**config.mk**
```make
export PLATFORM = asap7
export DESIGN_NAME = data_path
export DESIGN_NICKNAME = d
export VERILOG_FILES = /design/src/rtl/datapath_pkg.sv /design/src/rtl/data_path_alu.sv /design/src/rtl/data_path.sv
export SDC_FILE = /design/constraint.sdc
export NUM_CORES = 2
export LEC_CHECK = 0
export ABC_CLOCK_PERIOD_IN_PS = 1140
export BUFFER_PORTS_ARGS = -buffer_cell BUFx2_ASAP7_75t_R
export CAP_MARGIN = 20
export CELL_PAD_IN_SITES_DETAIL_PLACEMENT = 1
export CELL_PAD_IN_SITES_GLOBAL_PLACEMENT = 1
export CORE_ASPECT_RATIO = 0.5
export CORE_MARGIN = 1
export CORE_UTILIZATION = 50
export CORNER = BC
export CTS_CLUSTER_SIZE = 14
export DETAILED_ROUTE_END_ITERATION = 12
export PLACE_DENSITY_LB_ADDON = 0.08
export SYNTH_ARGS = -nofsm -noshare
export SYNTH_HDL_FRONTEND = slang
export SYNTH_SLANG_ARGS = --single-unit
```
**constraint.sdc**
```tcl
# times in ps, capacitances in fF
create_clock -name clock -period 1140 [get_ports clock]
set_input_delay 57 -clock clock [delete_from_list [all_inputs] [get_ports clock]]
set_output_delay 57 -clock clock [all_outputs]
set_load 1 [all_outputs]
```
**src/rtl/datapath_pkg.sv**
```systemverilog
// Shared constants for the single-bus CPU datapath: word width and ALU opcodes.
package datapath_pkg;
    localparam int WIDTH = 32;

    localparam logic [4:0] OP_ADD  = 5'b00011;
    localparam logic [4:0] OP_SUB  = 5'b00100;
    localparam logic [4:0] OP_AND  = 5'b00101;
    localparam logic [4:0] OP_OR   = 5'b00110;
    localparam logic [4:0] OP_ROR  = 5'b00111;
    localparam logic [4:0] OP_ROL  = 5'b01000;
    localparam logic [4:0] OP_SHR  = 5'b01001;
    localparam logic [4:0] OP_SHRA = 5'b01010;
    localparam logic [4:0] OP_SHL  = 5'b01011;
    localparam logic [4:0] OP_MUL  = 5'b01111;
    localparam logic [4:0] OP_DIV  = 5'b10000;
    localparam logic [4:0] OP_NEG  = 5'b10001;
    localparam logic [4:0] OP_NOT  = 5'b10010;
endpackage

```
**src/rtl/data_path_alu.sv**
```systemverilog
// Combinational ALU: operand A from Y, operand B from the bus, 2*W-bit result for Z.
// MUL/DIV hardware exists only when DATAPATH_MULDIV_EN is defined.
module alu
    import datapath_pkg::*;
#(
    parameter int W = WIDTH
) (
    input  logic [4:0]     opcode,
    input  logic [W-1:0]   a,
    input  logic [W-1:0]   b,
    input  logic           cin,
    output logic [2*W-1:0] result
);
    localparam int SW = $clog2(W);

    logic [SW-1:0]  sh;
    logic [2*W-1:0] dbl;
    logic [2*W-1:0] ror_v;
    logic [2*W-1:0] rol_v;

    // Rotates come from shifting a doubled copy of A.
    assign sh    = b[SW-1:0];
    assign dbl   = {a, a};
    assign ror_v = dbl >> sh;
    assign rol_v = dbl << sh;

`ifdef DATAPATH_MULDIV_EN
    logic signed [2*W-1:0] prod;
    logic signed [W:0]     ax;
    logic signed [W:0]     bx;

    assign prod = $signed({{W{a[W-1]}}, a}) * $signed({{W{b[W-1]}}, b});
    // One extra bit keeps MIN/-1 from overflowing the divider.
    assign ax   = $signed({a[W-1], a});
    assign bx   = $signed({b[W-1], b});
`endif

    always_comb begin
        result = '0;
        case (opcode)
            OP_ADD:  result[W-1:0] = a + b + W'(cin);
            OP_SUB:  result[W-1:0] = a - b;
            OP_AND:  result[W-1:0] = a & b;
            OP_OR:   result[W-1:0] = a | b;
            OP_ROR:  result[W-1:0] = ror_v[W-1:0];
            OP_ROL:  result[W-1:0] = rol_v[2*W-1:W];
            OP_SHR:  result[W-1:0] = a >> sh;
            OP_SHRA: result[W-1:0] = $signed(a) >>> sh;
            OP_SHL:  result[W-1:0] = a << sh;
`ifdef DATAPATH_MULDIV_EN
            OP_MUL:  result = prod;
            OP_DIV:  if (b != '0) result = {W'(ax % bx), W'(ax / bx)};
`endif
            OP_NEG:  result[W-1:0] = -b;
            OP_NOT:  result[W-1:0] = ~b;
            default: result = '0;
        endcase
    end
endmodule

```
**src/rtl/data_path.sv**
```systemverilog
// Single-bus 32-bit datapath: register file, special registers, bus mux, ALU, MDR capture.
// Optional MUL/DIV support is enabled by defining DATAPATH_MULDIV_EN.
module data_path
    import datapath_pkg::*;
#(
    parameter int WIDTH = datapath_pkg::WIDTH
) (
    input  logic               clock,
    input  logic               clear,
    input  logic               PCout, Zhighout, Zlowout, MDRout,
    input  logic               R0out, R1out, R2out, R3out, R4out, R5out, R6out, R7out,
    input  logic               R8out, R9out, R10out, R11out, R12out, R13out, R14out, R15out,
    input  logic               HIout, LOout,
    input  logic               MARin, PCin, MDRin, IRin, Yin,
    input  logic               R0in, R1in, R2in, R3in, R4in, R5in, R6in, R7in,
    input  logic               R8in, R9in, R10in, R11in, R12in, R13in, R14in, R15in,
    input  logic               HIin, LOin, ZHighIn, ZLowIn,
    input  logic               IncPC,
    input  logic               Read,
    input  logic               Cin,
    input  logic [4:0]         opcode,
    input  logic [WIDTH-1:0]   Mdatain,
    output logic [WIDTH-1:0]   BusMuxOut,
    output logic [WIDTH-1:0]   IR_q,
    output logic [WIDTH-1:0]   PC_q,
    output logic [WIDTH-1:0]   MAR_q,
    output logic [2*WIDTH-1:0] Z_q
);
    logic [15:0]            rout, rin;
    logic [15:0][WIDTH-1:0] rf;
    logic [WIDTH-1:0]       bus, pc, ir, mar, mdr, y, hi, lo, zhi, zlo;
    logic [2*WIDTH-1:0]     alu_res;

    assign rout = {R15out, R14out, R13out, R12out, R11out, R10out, R9out, R8out,
                   R7out, R6out, R5out, R4out, R3out, R2out, R1out, R0out};
    assign rin  = {R15in, R14in, R13in, R12in, R11in, R10in, R9in, R8in,
                   R7in, R6in, R5in, R4in, R3in, R2in, R1in, R0in};

    // Later assignments win, so the lowest-priority source is written first.
    always_comb begin
        bus = '0;
        for (int i = 15; i >= 0; i--)
            if (rout[i]) bus = rf[i];
        if (LOout)    bus = lo;
        if (HIout)    bus = hi;
        if (Zhighout) bus = zhi;
        if (Zlowout)  bus = zlo;
        if (PCout)    bus = pc;
        if (MDRout)   bus = mdr;
    end

    genvar g;
    generate
        for (g = 0; g < 16; g++) begin : g_rf
            always_ff @(posedge clock or negedge clear) begin
                if (!clear)      rf[g] <= '0;
                else if (rin[g]) rf[g] <= bus;
            end
        end
    endgenerate

    always_ff @(posedge clock or negedge clear) begin
        if (!clear) begin
            pc  <= '0;
            ir  <= '0;
            mar <= '0;
            mdr <= '0;
            y   <= '0;
            hi  <= '0;
            lo  <= '0;
            zhi <= '0;
            zlo <= '0;
        end else begin
            if (IncPC)        pc  <= pc + 1'b1;
            else if (PCin)    pc  <= bus;
            if (IRin)         ir  <= bus;
            if (MARin)        mar <= bus;
            if (MDRin)        mdr <= Read ? Mdatain : bus;
            if (Yin)          y   <= bus;
            if (HIin)         hi  <= bus;
            if (LOin)         lo  <= bus;
            if (ZHighIn)      zhi <= alu_res[2*WIDTH-1:WIDTH];
            if (ZLowIn)       zlo <= alu_res[WIDTH-1:0];
        end
    end

    alu #(.W(WIDTH)) u_alu (
        .opcode (opcode),
        .a      (y),
        .b      (bus),
        .cin    (Cin),
        .result (alu_res)
    );

    assign BusMuxOut = bus;
    assign IR_q      = ir;
    assign PC_q      = pc;
    assign MAR_q     = mar;
    assign Z_q       = {zhi, zlo};
endmodule

```
### Yosys cells after proc, flatten, opt, wreduce, memory -nomap -nowiden

Index checks and enable logic that the tools add are counted.

* reductions and logical operators: 1
* add/sub/neg operators: 5
* equal/unequal tests: 11
* shifts and indexed selects: 5
* mux-type cells: 26
* bitwise gates (word level): 3

Operator list (count)
* two-way mux 32 bit: 25
* one-hot mux 32 bit (11 select lines): 1
* << shifter 64 x 5 -> 64 bit: 1
* >> shifter 64 x 5 -> 32 bit: 1
* adder 32 x 1 -> 32 bit: 1
* adder 32 x 1 -> 32 bit (second input constant): 1
* adder 32 bit: 1
* bitwise AND 32 bit: 1
* negator 32 bit: 1
* NOT 32 bit: 1
* OR 32 bit: 1
* << shifter 32 x 5 -> 32 bit: 1
* >> shifter 32 x 5 -> 32 bit: 1
* >>> shifter 32 x 5 -> 32 bit: 1
* subtractor 32 bit: 1
* equality test 5 x 3 -> 1 bit (second input constant): 4
* equality test 5 x 4 -> 1 bit (second input constant): 4
* equality test 5 bit (second input constant): 2
* equality test 5 x 2 -> 1 bit (second input constant): 1
* nonzero test 2 bit: 1

* word-level logic and storage cells: 75
* output and inout bits: 192
* input port bits: 89
* bits in registers: 768

### Longest topological paths before layout

* depth after elaboration: 25
* gate-level depth with buffers: 27
* depth with buffers taken out: 21

### Modules after synthesis

Synthesis repeated with hierarchy kept, for this count alone.

* cell total of the unflattened synthesis: 6464
* area, all modules: 836.046 um^2

Modules (own cells, without submodules)
* data_path: sequential area each 303.264 um^2, cells each 4579, times used 1, area each 645.777 um^2
* alu: sequential area each 0.000 um^2, cells each 1885, times used 1, area each 190.269 um^2

### Least setup slack after synthesis

OpenSTA, ideal clock, no wires.

* path type: input to register
* start: in R12out
* end: reg zlo[28]
* data arrival time: 601.2 ps
* stages: 26
* data required time: 1125.3 ps
* buffers on the path: 5
* setup slack: 524.1 ps
* setup time: 14.7 ps
* cells stage by stage: BUFx6f > BUFx2 > AO21x1 > OA21x2 > AOI211x1 > OA31x2 > OA31x2 > OA21x2 > AOI21x1 > INVx1 > BUFx2 > BUFx2 > BUFx2 > FAx1 > INVx1 > FAx1 > OR5x1 > OA211x2 > AO221x1 > OA211x2 > OA21x2 > OA211x2 > OA221x2 > XOR2x2 > AND2x2 > OA31x2

* word-level cells in the longest chain between the ends: 22
* elaborated cells between the ends (all ways): 32
* classes of those cells: add/sub: 4; shift: 5; mux: 20; bitwise: 3

Ends and longest elaborated chain
* start: declaration: RTL line data_path.sv:12 `input logic R8out, R9out, R10out, R11out, R12out, R13out, R14out, R15out,`
* two-way mux 32 bit (*) (13 in a row): RTL line data_path.sv:43 `if (rout[i]) bus = rf[i];`
* two-way mux 32 bit (*): RTL line data_path.sv:44 `if (LOout) bus = lo;`
* two-way mux 32 bit (*): RTL line data_path.sv:45 `if (HIout) bus = hi;`
* two-way mux 32 bit (*): RTL line data_path.sv:46 `if (Zhighout) bus = zhi;`
* two-way mux 32 bit (*): RTL line data_path.sv:47 `if (Zlowout) bus = zlo;`
* two-way mux 32 bit (*): RTL line data_path.sv:48 `if (PCout) bus = pc;`
* two-way mux 32 bit (*): RTL line data_path.sv:49 `if (MDRout) bus = mdr;`
* net BusMuxOut[0]: RTL line data_path.sv:23 `output logic [WIDTH-1:0] BusMuxOut,`
* adder 32 bit: RTL line data_path_alu.sv:41 `OP_ADD: result[W-1:0] = a + b + W'(cin);`
* adder 32 x 1 -> 32 bit: RTL line data_path_alu.sv:41
* one-hot mux 32 bit (11 select lines) (*): RTL line data_path_alu.sv:40 `case (opcode)`
* end signal: assignment: RTL line data_path.sv:83 `if (ZLowIn) zlo <= alu_res[WIDTH-1:0];`
* end: declaration: RTL line data_path.sv:31 `logic [WIDTH-1:0] bus, pc, ir, mar, mdr, y, hi, lo, zhi, zlo;`

The timed path passes the listed nets; every way through them passes the cells marked *.
A chain may end at the register's enable or synchronous reset.

### Final worst setup path

* start: in R10out
* end: out BusMuxOut[4]

* word-level cells in the longest chain between the ends: 17

Ends and longest elaborated chain (RTL line)
* start: declaration: data_path.sv:12
* two-way mux 32 bit (11 in a row): data_path.sv:43
* two-way mux 32 bit: data_path.sv:44
* two-way mux 32 bit: data_path.sv:45
* two-way mux 32 bit: data_path.sv:46
* two-way mux 32 bit: data_path.sv:47
* two-way mux 32 bit: data_path.sv:48
* two-way mux 32 bit: data_path.sv:49
* end: declaration: data_path.sv:23

Every way passes these cells.

==> results.toml <==
[status]
run_status = "completed"

[global_route]
grt_start_max_net_pins = 119
grtUsageTotal_pct = 16.6
grt_pass1_vias = 55549
gr-total-overflow = 0
grt_pass1_wl_um = 35600

[sta]
rsz0062_at_grt = "false"
finClkSkew_ps = 16.3
worstMarginPinSlew_ps = 311
clock.fmax_ghz = 1.30
fin_crit_ps = 770
drv_slew = 0
period_share_pct = 67.6
hold_violations = 0
hold_slack_ps = 12.4
setup_viol = 0
maxSlewHeadroom_pct = 2.93
setup_slack_ps = 370
setup_tns_ps = 0

[yosys]
post_synth_fa_ha_maj_area_fraction_pct = 0.654
ys_seq_area_share_pct = 37.1
syn_avg_cell_area_um2 = 0.132
synth-xor-area-share_pct = 2.27
synth_seq_cells = 768
synth_comb_area_leader = "compound AO/OA/AOI/OAI gates"
yosys.area_share.simple_pct = 20.3
synth-compound-area-share_pct = 32.0
netlist_area_um2 = 785
ys_types = 53
async_flop_share_pct = 100
synthCells = 5922
yosys_warnings = 1
yosys_most_used_dff = "DFFASRHQNx1"

[final_layout]
num-fill-cells = 10793
nNetsFinal = 6678
drive_gt1_share_pct = 32.3
final_common_cell = "OA21x2"
syn2layout_area_growth_pct = 7.25
final_cell_mix = "OA21x2, NAND2x1, DFFASRHQNx1, TIEHIx1, AO21x1"
utilization_pct = 54.1
layout.cells.non_filler = 6899
design_area_um2 = 841
antennaDiodeCount = 0

[clock_network]
ctsHoldBuffers = 29
htree_levels = 2
cts_max_path_buffers = 3
cts.sinks = 768
cts_root_buffer = "BUFx16f"
cts_tree = "built"
cts.repair.resized = 0
cts_buffers = 60
clkLatencyLatePin_ps = 82
cts.clk_slew.worst_paths_ps = 11
cts_setup_buffers = 0

[setup_path]
cp_top_family = "buffers and inverters"
path_common_cell = "OA211x2"
critical_path_required_ps = 1083
r2r-start = "rf[322]$_DFFE_PN0P_"
slowest_delay_ps = 105
r2r_slack_ps = 456
ff2ff_path_depth = 18
start_kind = "input port"
path_max_fanout = 90
worstSetupPathType = "input port to output pin"
cp_slowest_cell = "INVx2"
arrival_ps = 713
critPathBufInv = 6
endpoint_kind = "output pin"
r2r-end = "zlo[31]$_DFFE_PN0P_"
cp_cell_sequence = "BUFx2 > BUFx3 > AOI211x1 > OA211x2 > OA21x2 > OA211x2 > OAI21x1 > AOI221x1 > OA211x2 > OAI21x1 > BUFx6f > INVx2 > BUFx3 > BUFx2"

[place]
gp_congestion = 0.630
place_area_um2 = 812
port_buffers = 247
dp_slack_ps = 359
place_inst = 6806
place_hpwl_um = 17600

[route]
finalWirelength_um = 25100
wire_per_inst_um = 3.63
vias_per_cell = 9.21
detail_route.iter0.violations = 1476
via_count = 63540
postRouteAntennaNets = 0
drc = 0
drt-pass1-iter-count = 7

[min_path]
hold_path_end = "rf[274]$_DFFE_PN0P_"
min_path_type = "input port to flop"
hold_path_depth = 2
hold_start = "R8in"

[power_and_ir_drop]
leakagePower_nw = 438
finalPower_mw = 3.91
powerDensity_nw_per_um2 = 4650
peakVddDrop_v = 0.00268

[job]
maxCapViolations = 0

[floorplan]
fp-row-count = 103
io_pins = 281
start_util_pct = 50.4
design.core.area_um2 = 1560
die_h_um = 30.0
die_area_um2 = 1740
die_x_um = 58.0
report_power, final:
group          total (mW)  switching [mW]  leakage [nW]  internal, mW
Combinational        1.58           0.836           319         0.748
Clock                1.10           0.399          27.6         0.699
Sequential           1.23           0.150          91.9          1.08
layer usage:
layer  vias to the layer above  track usage [%]  wire length [µm]  part of all wire (%)
M1                       21037                -                 -                     -
M2                       36821             39.9              8810                    35
M3                        5106             33.9             12100                    48
M4                         566             4.49              3370                    13
M5                           6             2.94               752                   3.0
M6                           4          0.00351                 4                 0.016
M7                           -            0.125                21                 0.084
cells in the mapped netlist, types with 78 or more instances:
master | instances | area, µm²
AND2x2 | 164 | 14.3
AO21x1 | 502 | 43.9
AND3x1 | 147 | 12.9
DFFASRHQNx1 | 768 | 291
OR3x1 | 224 | 19.6
NOR2x1 | 194 | 17.0
OA211x2 | 268 | 31.3
NAND2x1 | 848 | 74.2
AO221x1 | 147 | 21.4
XNOR2x2 | 90 | 14.4
OAI21x1 | 160 | 18.7
BUFx2 | 514 | 37.5
OA21x2 | 931 | 95.0
INVx1 | 366 | 16.0
OR2x2 | 99 | 8.66
AOI21x1 | 78 | 9.10
registers in the layout, summed over array words and instances (netlist names):
name	cells
hi	32
y	32
rf	512
mdr	32
PC_q	32
zlo	32
MAR_q	32
lo	32
IR_q	32
final cells by class:
type	count	area [µm²]	share of cell area, %
multi-input cells	4212	434	51.5
flip-flops and latches	768	291	34.6
tie cells	800	35.0	4.16
repair buffers	365	28.6	3.40
clock buffers	61	25.8	3.07
inverters	380	16.9	2.01
well taps	311	9.07	1.08
clock inverters	2	1.11	0.132
worst max-delay path by stage:
stage	start	end	slack (ps)	cells past startpoint
after global placement	HIout	zlo[31]$_DFFE_PN0P_	360	17
after CTS	HIout	zlo[31]$_DFFE_PN0P_	435	17
after detailed placement	HIout	zlo[31]$_DFFE_PN0P_	359	17
final	R10out	BusMuxOut[4]	370	14
after global routing	HIout	zlo[31]$_DFFE_PN0P_	393	17
after floorplan	R12out	zlo[28]$_DFFE_PN0P_	524	26
worst register-to-register path, stage delays in order, from the launching register on:
cell and delay, ps:
DFFASRHQNx1 49, AOI211x1 14, OA211x2 23, OA21x2 16
OA211x2 20, OAI21x1 10, AO221x1 30, AO21x1 30
AO21x2 69, INVx2 151, AO221x1 68, AO211x2 29
AO31x2 22, AO21x1 20, AO21x1 23, OA211x2 26
OA211x2 23, AND4x1 23, OR3x1 13
logic make-up after synthesis:
logic type	after synthesis
other	2
AND/OR/NAND/NOR	1786
XOR/XNOR	111
adder cells (fa/ha/maj)	38
flip-flops	768
buffers and inverters	940
AO/OA/AOI/OAI	2277
Note: power is estimated with default switching activity, not from simulation.
